==> config.mk <==
export PLATFORM = asap7
export DESIGN_NAME = nmr_bstrm_dpath
export DESIGN_NICKNAME = d
export VERILOG_FILES = /design/src/rtl/nmr_bstrm_dpath.sv
export SDC_FILE = /design/constraint.sdc
export NUM_CORES = 1
export LEC_CHECK = 0
export BUFFER_PORTS_ARGS = -buffer_cell BUFx4_ASAP7_75t_R
export CORE_MARGIN = 2
export CORE_UTILIZATION = 55
export CORNER = WC
export CTS_CLUSTER_DIAMETER = 15
export CTS_CLUSTER_SIZE = 8
export DETAILED_ROUTE_END_ITERATION = 6
export PLACE_DENSITY_LB_ADDON = 0.2
export SLEW_MARGIN = 20
export SYNTH_ARGS = -nofsm -noshare
export SYNTH_HDL_FRONTEND = slang
export SYNTH_SLANG_ARGS = --single-unit
export TNS_END_PERCENT = 100
==> constraint.sdc <==
# times in ps, capacitances in fF
create_clock -name CLK -period 1185 [get_ports CLK]
set_clock_uncertainty 15 [all_clocks]
set_input_delay 118.5 -clock CLK [delete_from_list [all_inputs] [get_ports CLK]]
set_output_delay 118.5 -clock CLK [all_outputs]
set_load 0.5 [all_outputs]
==> src/rtl/nmr_bstrm_dpath.sv <==
// nmr_bstrm_dpath: buffers one decoded command and serialises segments gaplessly onto BSTRM_OUT.
module nmr_bstrm_dpath #(
  parameter int DATA_WIDTH = 120,
  parameter int CNT_WIDTH  = 32
) (
  input  logic                  CLK,
  input  logic                  RST,
  input  logic                  DPATH_START,
  output logic                  DPATH_BUF_RDY,
  input  logic [DATA_WIDTH-1:0] DATA_IN,
  input  logic                  SEQ_END,
  input  logic                  PATTERN_MODE,
  input  logic                  ALL_1S_MODE,
  input  logic                  ALL_0S_MODE,
  input  logic                  ERR_CLR,
  output logic                  BSTRM_OUT,
  output logic                  BSTRM_ACTIVE,
  output logic                  BSTRM_DONE,
  output logic                  OVF_ERR,
  output logic                  UDR_ERR,
  output logic                  CMD_ERR
);
  localparam int IW = $clog2(DATA_WIDTH);
  typedef enum logic [1:0] {S_IDLE, S_SHIFT, S_STARVE, S_END} state_t;
  state_t state_q, state_d;
  logic hold_valid_q, hold_valid_d, hold_end_q, hold_pat_q, hold_one_q, hold_zero_q;
  logic [DATA_WIDTH-1:0] hold_data_q, sh_q, sh_d;
  logic [IW-1:0] idx_q, idx_d;
  logic [CNT_WIDTH-1:0] run_q, run_d, run_len;
  logic pat_q, pat_d, out_q, out_d, done_q, done_d, rdy_q, active_q;
  logic ovf_q, udr_q, cmd_q, last, xfer, cap, udr_set, cmd_set, no_mode, multi;
  always_comb begin
    last = pat_q ? (idx_q == '0) : (run_q == CNT_WIDTH'(1));
    xfer = hold_valid_q && (state_q == S_IDLE || state_q == S_STARVE || (state_q == S_SHIFT && last));
    cap = DPATH_START && (!hold_valid_q || xfer);
    hold_valid_d = cap || (hold_valid_q && !xfer);
    run_len = hold_data_q[CNT_WIDTH-1:0];
    no_mode = !(hold_pat_q || hold_one_q || hold_zero_q);
    multi = (hold_pat_q && hold_one_q) || (hold_pat_q && hold_zero_q) || (hold_one_q && hold_zero_q);
    cmd_set = xfer && !hold_end_q && (no_mode || multi || (!hold_pat_q && run_len == '0));
    state_d = state_q;
    out_d = 1'b0;
    pat_d = pat_q;
    sh_d = sh_q;
    idx_d = idx_q;
    run_d = run_q;
    done_d = 1'b0;
    udr_set = 1'b0;
    if (xfer && !hold_end_q) begin
      state_d = S_SHIFT;
      pat_d = hold_pat_q;
      sh_d = hold_data_q >> 1;
      idx_d = IW'(DATA_WIDTH - 1);
      out_d = hold_pat_q ? hold_data_q[0] : hold_one_q;
      // Unflagged or zero-length runs still occupy exactly one cycle
      run_d = (no_mode || run_len == '0) ? CNT_WIDTH'(1) : run_len;
    end else if (xfer) begin
      state_d = (state_q == S_IDLE) ? S_IDLE : S_END;
      done_d = 1'b1;
    end else if (state_q == S_SHIFT) begin
      if (last) begin
        state_d = S_STARVE;
        udr_set = 1'b1;
      end else begin
        out_d = pat_q ? sh_q[0] : out_q;
        sh_d = sh_q >> 1;
        idx_d = pat_q ? idx_q - IW'(1) : idx_q;
        run_d = pat_q ? run_q : run_q - CNT_WIDTH'(1);
      end
    end else if (state_q == S_END) begin
      state_d = S_IDLE;
    end
  end
  always_ff @(posedge CLK) begin
    if (RST) begin
      state_q <= S_IDLE;
      hold_valid_q <= 1'b0;
      hold_end_q <= 1'b0;
      hold_pat_q <= 1'b0;
      hold_one_q <= 1'b0;
      hold_zero_q <= 1'b0;
      hold_data_q <= '0;
      sh_q <= '0;
      idx_q <= '0;
      run_q <= '0;
      pat_q <= 1'b0;
      out_q <= 1'b0;
      done_q <= 1'b0;
      rdy_q <= 1'b1;
      active_q <= 1'b0;
      ovf_q <= 1'b0;
      udr_q <= 1'b0;
      cmd_q <= 1'b0;
    end else begin
      state_q <= state_d;
      hold_valid_q <= hold_valid_d;
      if (cap) begin
        hold_data_q <= DATA_IN;
        hold_end_q <= SEQ_END;
        hold_pat_q <= PATTERN_MODE;
        hold_one_q <= ALL_1S_MODE;
        hold_zero_q <= ALL_0S_MODE;
      end
      sh_q <= sh_d;
      idx_q <= idx_d;
      run_q <= run_d;
      pat_q <= pat_d;
      out_q <= out_d;
      done_q <= done_d;
      rdy_q <= !hold_valid_d;
      active_q <= state_d != S_IDLE;
      ovf_q <= (DPATH_START && !cap) || (ovf_q && !ERR_CLR);
      udr_q <= udr_set || (udr_q && !ERR_CLR);
      cmd_q <= cmd_set || (cmd_q && !ERR_CLR);
    end
  end
  assign DPATH_BUF_RDY = rdy_q;
  assign BSTRM_OUT = out_q;
  assign BSTRM_ACTIVE = active_q;
  assign BSTRM_DONE = done_q;
  assign OVF_ERR = ovf_q;
  assign UDR_ERR = udr_q;
  assign CMD_ERR = cmd_q;
endmodule

==> qor.yml, run 1 <==
worst_setup_path:
  worstReg2RegEnd: "hold_data_q[46]"
  crit_arrival_ps: 863
  worst_ep_required_time_ps: 1288
  slowest_delay_ps: 145
  reg2reg_depth: 9
  crit_chain: "AND4x1 > AND5x2 > NAND3x1 > OA21x2 > OAI21x1 > BUFx5 > BUFx3 > AO21x1 > OA211x2"
  endpoint_kind: "flip-flop"
  crit_slowest_cell: "BUFx3"
  setup.worst_path.start_class: "flip-flop"
  path_depth: 9
  crit_fanout: 68
  path_class: "flip-flop to flip-flop"
  crit_family: "buffers and inverters"
  crit_end: "hold_data_q[46]"
  critPathBufInv: 2
  ff2ff_setup_slack_ps: 425
  crit_start: "run_q[17]"
  rr_startpoint: "run_q[17]"
routing:
  m2Wirelength_um: 1664
  drtAntennaViolNets: 0
  drt_iter0_markers: 398
  firstDrtPassIters: 4
  wl_m3_um: 1939
  highest_layer: "M5"
  wire_per_inst_um: 2.514
  wl_m4_um: 371
  via_count: 13350
  wl_um: 4158
  vias_per_cell: 8.071
  drc: 0
yosys:
  synth_top_area_share_pct: 41.53
  synthFlopType: "DFFHQNx1"
  synthAdderAreaFrac_pct: 0
  ys_types: 37
  syn_area_per_cell_um2: 0.1323
  synth-simple-area-share_pct: 11.04
  synth_comb_area_leader: "compound AO/OA/AOI/OAI gates"
  synthesis.nets: 1683
  synth_xor_area_share_pct: 1.481
  yosysWarnings: 1
  ys_seq_area_share_pct: 41.53
  synthArstFlopShare_pct: 0
  synth_area_um2: 205.7
  synth_cells: 1555
  ys_ff_latch: 293
  synth_top_cell_by_area: "DFFHQNx1"
  synth_common_cells: "DFFHQNx1, BUFx2, AO21x1"
  synth-compound-area-share_pct: 32.83
  synth_top_cells_by_area: "DFFHQNx1, OAI22x1, OA211x2, OA21x2, AO21x1"
  synth.most_common_cell: "DFFHQNx1"
placed_design:
  port_buffers: 134
  dpl-instance-area_um2: 205.4
  dp_cells: 1594
  dp_hpwl_um: 2607
  gp_congestion: 0.5736
cts:
  clk_path_buf_depth: 3
  h-tree-depth: 2
  cts_tree: "built"
  cts_buffers: 42
  clkLatencyLatePin_ps: 148
  root_buffer: "BUFx4"
  postCtsHoldBufs: 0
  cts_setup_buffers: 0
  clock_sinks: 293
  post_cts_resized: 0
  path_clk_slew_ps: 20
worst_hold_path:
  min_from: "ERR_CLR"
  hold_path.class: "input port to flip-flop"
sta:
  tns_ps: 0
  tightest_slew_ps: 229.8
  hold_ws_ps: 15.41
  fin_crit_ps: 760.3
  maxSlewViolCount: 0
  fin_crit_sh_pct: 64.16
  relSlewSlack_pct: 28.20
  max_freq_ghz: 1.315
  rsz0062_at_grt: "false"
  hold_violations: 0
  setup_viol: 0
floorplan:
  ios: 135
  dieHeight_um: 23.34
  die-area_um2: 544.7
  initial_core_util_pct: 55.66
  die_w_um: 23.34
  coreArea_um2: 369.6
  row_count: 71
layout:
  drive_gt1_share_pct: 35.38
  fin_area_um2: 216.8
  fillers: 1890
  nets: 1638
  final_util_pct: 58.65
  antennaDiodeCount: 0
  area_growth_pct: 5.373
  stdcell_count: 1654
grt:
  grt_pass1_vias: 12180
  grt_max_degree: 92
  grt_pass1_wl_um: 6446
  grt_use_total_pct: 9.017
  grt_overflow: 0
pwr:
  leakage_uw: 2.736
  power_density_nw_per_um2: 2636
  max-vdd-ir-drop_mv: 0.8567
run:
  drv_cap: 0
status:
  outcome: "finished, final reports clean"
## report_power, final
part / total (uW) / internal (uW) / switching (uW) / leakage [uW]
clock: 172 / 93.9 / 77.7 / 0.141
sequential: 271 / 255 / 15.3 / 0.791
combinational: 129 / 63.6 / 63.4 / 1.80
total: 571 / 412 / 156 / 2.74
## stage by stage
step,total power (uW),setup WS (ps)
2_1_floorplan,392.1,587.0
3_3_place_gp,399.0,431.7
3_5_place_dp,400.5,423.4
4_1_cts,568.2,418.6
5_1_grt,588.2,393.9
6_report,571.3,424.7
## per-layer routing
metal | vias to the layer above | track usage (%)
M7 | - | 0
M6 | 0 | 0
M3 | 695 | 17.06
M2 | 7297 | 21.57
M5 | 0 | 2.858
M1 | 5202 | -
M4 | 155 | 2.672
## final cells by class
cell class / count / area [um^2] / area share [%]
inverters: 148 / 6.517 / 3.007
clock inverters: 2 / 0.1895 / 0.08744
well taps: 142 / 4.141 / 1.910
clock buffers: 44 / 7.363 / 3.397
flip-flops and latches: 293 / 85.44 / 39.42
multi-input cells: 857 / 93.31 / 43.05
repair buffers: 168 / 19.80 / 9.134
## worst min-delay path by stage
stage / end / cells past startpoint
6_report: OVF_ERR / 3
5_1_grt: OVF_ERR / 3
4_1_cts: OVF_ERR / 3
3_5_place_dp: BSTRM_OUT / 1
3_3_place_gp: BSTRM_OUT / 1
2_1_floorplan: BSTRM_OUT / 1
## logic make-up after synthesis
kind of cell / count (synthesis)
AO/OA/AOI/OAI: 596
XOR/XNOR: 19
buffers and inverters: 405
flip-flops: 293
AND/OR/NAND/NOR: 242
## cells in the final DEF (no fill, tap or decap), drive strengths merged
cell type  synthesis  layout
OAI21              1       1
NOR2             119     119
AO21             154     154
AND3              21      21
OR3               10      10
OR4                1       1
AO22               1       1
AND5              12      12
XOR2               8       8
XNOR2             11      11
OR5                2       2
OAI22            113     113
AND4              21      21
INV              148     150
AND2              21      21
AO32              20      20
BUF              257     212
OA211            131     131
OA21             134     134
AOI21             21      21
OA22               4       4
NOR3               2       2
OR2                6       6
DFFHQN           293     293
AOI22              1       1
NAND2             22      22
AO221              2       2
NAND3              5       5
AOI211            10      10
AOI221             4       4
## worst min-delay path: cells and delay by family
| family | cells | cell delay, ps |
|---|---|---|
| compound gates | 1 | 14 |
| buf+inv | 1 | 34 |
| simple gates | 1 | 29 |
## state kept, by name (all words and copies together), names as in the netlist, 2 cells and up
register     count
hold_data_q    120
sh_q           119
run_q           32
idx_q            7
state_q          2
(Power assumes the default switching activity.)
==> inputs of run 2 (changes only) <==
clock period = 770 ps   (was 1185 ps; I/O delays follow)
==> qor.yml, run 2 (synthesis gave the netlist of run 1 again) <==
placed_design:
  gp_congestion: 0.5637  # -1.7%
  dp_cells: 1605  # +0.69%
  port_buffers: 134  # unchanged
  dp_hpwl_um: 2700  # +3.6%
  dpl-instance-area_um2: 206.5  # +0.53%
cts:
  post_cts_resized: 0  # unchanged
  clk_path_buf_depth: 3  # unchanged
  cts_tree: "built"
  cts_setup_buffers: 0  # unchanged
  path_clk_slew_ps: 20  # about the same
  cts_buffers: 42  # unchanged
  h-tree-depth: 2  # unchanged
  postCtsHoldBufs: 217  # +217
  root_buffer: "BUFx4"
  clkLatencyLatePin_ps: 145  # -4 ps
  clock_sinks: 293  # unchanged
grt:
  grt_pass1_wl_um: 6831  # +6.0%
  grt_pass1_vias: 13470  # +11%
  grt_overflow: 0  # unchanged
  grt_use_total_pct: 9.442  # +0.43 points
  grt_max_degree: 80  # -13%
floorplan:
  coreArea_um2: 369.6  # unchanged
  die-area_um2: 544.7  # unchanged
  die_w_um: 23.34  # unchanged
  ios: 135  # unchanged
  initial_core_util_pct: 55.66  # unchanged
  row_count: 71  # unchanged
  dieHeight_um: 23.34  # unchanged
sta:
  hold_violations: 0  # unchanged
  max_freq_ghz: 1.449  # +10%
  relSlewSlack_pct: 15.50  # -13 points
  maxSlewViolCount: 0  # unchanged
  rsz0062_at_grt: "false"
  tightest_slew_ps: 270.4  # +40.65 ps
  fin_crit_ps: 690.0  # -70.36 ps
  tns_ps: 0  # unchanged
  setup_viol: 0  # unchanged
  fin_crit_sh_pct: 89.61  # +25 points
pwr:
  combPwrFrac_pct: 23.5  # +1.0 points
  power_density_nw_per_um2: 3822  # +45%
  power_frac_seq_pct: 47.0  # -0.4 points
  sw_frac_of_total_pct: 27.39  # about the same
  leakage_uw: 2.899  # +6.0%
  max-vdd-ir-drop_mv: 1.339  # +56%
  switchingPower_uw: 243.1  # +55%
  total_power_uw: 887.6  # +55%
  p_int_uw: 641.6  # +56%
  clockPowerShare_pct: 29.5  # -0.6 points
routing:
  firstDrtPassIters: 4  # unchanged
  via_count: 14610  # +9.4%
  vias_per_cell: 7.683  # -4.8%
  m2Wirelength_um: 1717  # +3.2%
  drtAntennaViolNets: 0  # unchanged
  wire_per_inst_um: 2.311  # -8.1%
  wl_m4_um: 411  # +11%
  wl_um: 4393  # +5.7%
  highest_layer: "M5"
  drc: 0  # unchanged
  drt_iter0_markers: 307  # -23%
  wl_m3_um: 2057  # +6.1%
status:
  outcome: "finished, final reports clean"
layout:
  final_cell_mix: "DFFHQNx1, BUFx2, AO21x1"
  stdcell_count: 1901  # +15%
  largest_reg_flops: 120  # unchanged
  final_common_cell: "DFFHQNx1"
  nets: 1886  # +15%
  fillers: 1808  # -4.3%
  regMostFlops: "hold_data_q"
  drive_gt1_share_pct: 44.46  # +9.1 points
  antennaDiodeCount: 0  # unchanged
  reg_top3: "hold_data_q (120), sh_q (119), run_q (32)"
  fin_area_um2: 232.3  # +7.1%
  area_growth_pct: 12.91
worst_setup_path:
  setup.worst_path.start_class: "flip-flop"
  crit_slowest_cell: "DFFHQNx1"
  crit_arrival_ps: 794  # -69 ps
  reg2reg_depth: 8  # -1
  crit_start: "run_q[17]"
  worst_ep_required_time_ps: 874  # -414 ps
  crit_chain: "AND4x1 > AND5x2 > AND3x1 > AO21x1 > NAND2x1 > BUFx6f > OAI22x1 > OA21x2"
  path_class: "flip-flop to flip-flop"
  crit_fanout: 55  # -19%
  rr_startpoint: "run_q[17]"
  worstReg2RegEnd: "sh_q[27]"
  endpoint_kind: "flip-flop"
  ff2ff_setup_slack_ps: 80  # -345 ps
  slowest_delay_ps: 99  # -46 ps
  crit_end: "sh_q[27]"
run:
  drv_cap: 0  # unchanged
worst_hold_path:
  hold_path.class: "input port to flip-flop"
==> run 2: changes by cell type in the layout (fill, tap and decap cells not counted) <==
cell / change
BUFx2: +253
BUFx16f: -8
BUFx6f: +8
BUFx12f: -5
BUFx12: -1
BUFx5: +1
INVx6: -1
==> run 2: layout make-up <==
type	instances	area, um^2	area share (%)
timing repair buffer	416	35.41	15.25
clock inverter	1	0.07290	0.03139
tap	142	4.141	1.783
sequential	293	85.44	36.79
inverter	148	6.517	2.806
multi-input combinational	857	93.31	40.18
clock buffer	44	7.363	3.170
==> run 2: stage by stage <==
| stage | util (%) | worst slack (ps) | hold WS, ps |
|---|---|---|---|
| finish | 62.85 | 80.01 | 14.90 |
| global route | 62.85 | 76.27 | 2.261 |
| CTS | 62.18 | 102.2 | 0.004982 |
| detailed placement | 55.88 | 105.2 | 70.92 |
| global placement | 55.88 | 117.4 | 71.80 |
| floorplan | - | 172.0 | 67.34 |
==> run 2: critical path: cells and delay by family (launching register included) <==
kind	cells	cell delay [ps]
buffers and inverters	1	79
AOI/OAI and AO/OA	3	156
and+or+nand+nor	4	255
DFF	1	99
==> run 2: how the worst min path moves through the flow <==
stage / slack, ps / end / startpoint / cells past startpoint
after global routing: 2 / sh_q[15] / RST / 3
after CTS: 0.005 / hold_data_q[2] / DATA_IN[2] / 3
after detailed placement: 71 / BSTRM_OUT / BSTRM_OUT / 1
after floorplan: 67 / BSTRM_OUT / BSTRM_OUT / 1
after global placement: 72 / BSTRM_OUT / BSTRM_OUT / 1
final: 15 / sh_q[15] / RST / 3
==> run 2: power by group through the flow <==
stage                     registers, uW  clock network [uW]  logic, uW
after floorplan                     423                   0        179
after global placement              428                   0        189
after detailed placement            428                   0        190
after CTS                           417                 265        205
after global routing                419                 278        218
final                               417                 262        209
==> run 2: metal layers <==
layer  vias up  GRT usage [%]
M1        5697              -
M2        7913          22.34
M3         826          18.30
M4         169          2.493
M5           0          2.984
M6           0              0
M7           -              0
==> inputs of run 3 (changes only) <==
PLACE_DENSITY_LB_ADDON = 0.25   (was 0.2)
==> qor.yml, run 3 (synthesis gave the netlist of run 1 again) <==
worst_setup_path:
  ff2ff_setup_slack_ps: 59  # -21 ps
  endpoint_kind: "flip-flop"
  crit_arrival_ps: 816  # +22 ps
  worstReg2RegEnd: "hold_data_q[9]"
  rr_startpoint: "run_q[17]"
  reg2reg_depth: 11  # +3
  worst_ep_required_time_ps: 875  # about the same
  crit_fanout: 43  # -22%
  path_class: "flip-flop to flip-flop"
  setup.worst_path.start_class: "flip-flop"
pwr:
  max-vdd-ir-drop_mv: 1.453  # +8.5%
  power_density_nw_per_um2: 3806  # -0.42%
  leakage_uw: 2.962  # +2.2%
worst_hold_path:
  hold_path.class: "input port to flip-flop"
  min_from: "RST"
  holdPathEnd: "run_q[19]"
  whs_path_depth: 3  # unchanged
floorplan:
  ios: 135  # unchanged
  dieHeight_um: 23.34  # unchanged
  row_count: 71  # unchanged
  coreArea_um2: 369.6  # unchanged
  die_w_um: 23.34  # unchanged
  initial_core_util_pct: 55.66  # unchanged
  die-area_um2: 544.7  # unchanged
routing:
  via_count: 14700  # +0.64%
  firstDrtPassIters: 4  # unchanged
  wl_um: 4439  # +1.0%
  wire_per_inst_um: 2.329  # +0.78%
  drtAntennaViolNets: 0  # unchanged
  vias_per_cell: 7.711  # +0.37%
  drt_iter0_markers: 502  # +64%
  drc: 0  # unchanged
cts:
  clock_sinks: 293  # unchanged
  clk_path_buf_depth: 3  # unchanged
  h-tree-depth: 2  # unchanged
  cts_tree: "built"
  clkLatencyLatePin_ps: 145  # about the same
  root_buffer: "BUFx4"
  cts_buffers: 42  # unchanged
  cts_setup_buffers: 0  # unchanged
  path_clk_slew_ps: 20  # about the same
layout:
  stdcell_count: 1906  # +0.26%
  final_cell_mix: "DFFHQNx1, BUFx2, AO21x1"
  regMostFlops: "hold_data_q"
  largest_reg_flops: 120  # unchanged
  final_common_cell: "DFFHQNx1"
  fillers: 1735  # -4.0%
  nets: 1891  # +0.27%
  drive_gt1_share_pct: 44.61  # +0.16 points
  area_growth_pct: 13.95
  reg_top3: "hold_data_q (120), sh_q (119), run_q (32)"
  antennaDiodeCount: 0  # unchanged
sta:
  fin_crit_ps: 710.7  # +20.67 ps
  setup_viol: 0  # unchanged
  tns_ps: 0  # unchanged
  rsz0062_at_grt: "false"
  max_freq_ghz: 1.407  # -2.9%
  tightest_slew_ps: 209.6  # -60.81 ps
  relSlewSlack_pct: 34.50  # +19 points
  maxSlewViolCount: 0  # unchanged
  hold_violations: 0  # unchanged
  fin_crit_sh_pct: 92.29  # +2.7 points
run:
  drv_cap: 0  # unchanged
placed_design:
  port_buffers: 134  # unchanged
  dp_hpwl_um: 2669  # -1.1%
  dp_cells: 1600  # -0.31%
  gp_congestion: 0.5692  # +0.98%
grt:
  grt_overflow: 0  # unchanged
  grt_use_total_pct: 9.428  # -0.014 points
  grt_max_degree: 127  # +59%
  grt_pass1_wl_um: 6782  # -0.72%
  grt_pass1_vias: 13360  # -0.86%
status:
  outcome: "finished, final reports clean"
==> run 3: stage by stage <==
stage                     setup WS, ps  area [um^2]  total power, uW  hold slack (ps)  utilization (%)
after floorplan                  172.0        205.7            602.0            67.34                -
after CTS                        101.4        228.3            884.5        0.0002359            61.77
after global routing             42.74        234.4            917.8            5.756            63.43
final                            59.34        234.4            892.0            15.26            63.43
after global placement           111.5        205.8            614.1            74.64            55.68
after detailed placement         104.6        205.8            615.5            75.14            55.68
==> run 3: final cells by class <==
class	count	area (um^2)	share of cell area, %
Timing Repair Buffer	421	37.56	16.02
Tap cell	142	4.141	1.766
Sequential cell	293	85.44	36.45
Clock buffer	44	7.363	3.141
Clock inverter	1	0.07290	0.03110
Multi-Input combinational cell	857	93.31	39.81
Inverter	148	6.517	2.780
==> run 3: worst max path at each step <==
| stage | to | startpoint | cells past startpoint |
|---|---|---|---|
| after floorplan | hold_data_q[110] | run_q[17] | 10 |
| after global placement | idx_q[5] | run_q[17] | 8 |
| after detailed placement | idx_q[5] | run_q[17] | 8 |
| after CTS | idx_q[5] | run_q[17] | 8 |
| after global routing | hold_data_q[9] | run_q[17] | 11 |
| final | hold_data_q[9] | run_q[17] | 11 |
==> run 3: timing repair <==
action,CTS,global route
hold buffers,207,44
gates resized for setup,0,0
endpoints found under the hold margin,145,44
==> run 3: worst max-delay path, cell delays in order (launching register included) <==
cell	delay [ps]
DFFHQNx1	100
AND4x1	73
AND5x2	77
NAND3x1	26
OA21x2	56
OAI21x1	39
BUFx6f	50
BUFx16f	44
BUFx16f	49
BUFx16f	42
AO21x1	39
OA211x2	39
==> run 3: routing by layer <==
layer  track usage [%]  vias up  routed length (um)
M5               3.176        2                 211
M2               22.53     7923                1711
M4               2.436      157                 439
M1                   -     5707                   -
M6                   0        0                   0
M3               17.99      909                2076
M7                   0        -                   0
==> run 3: where the power goes <==
group	internal, uW	switching, uW	leakage [uW]
combinational	109	102	2.03
clock	144	118	0.139
sequential	392	24.4	0.791
total	644	245	2.96
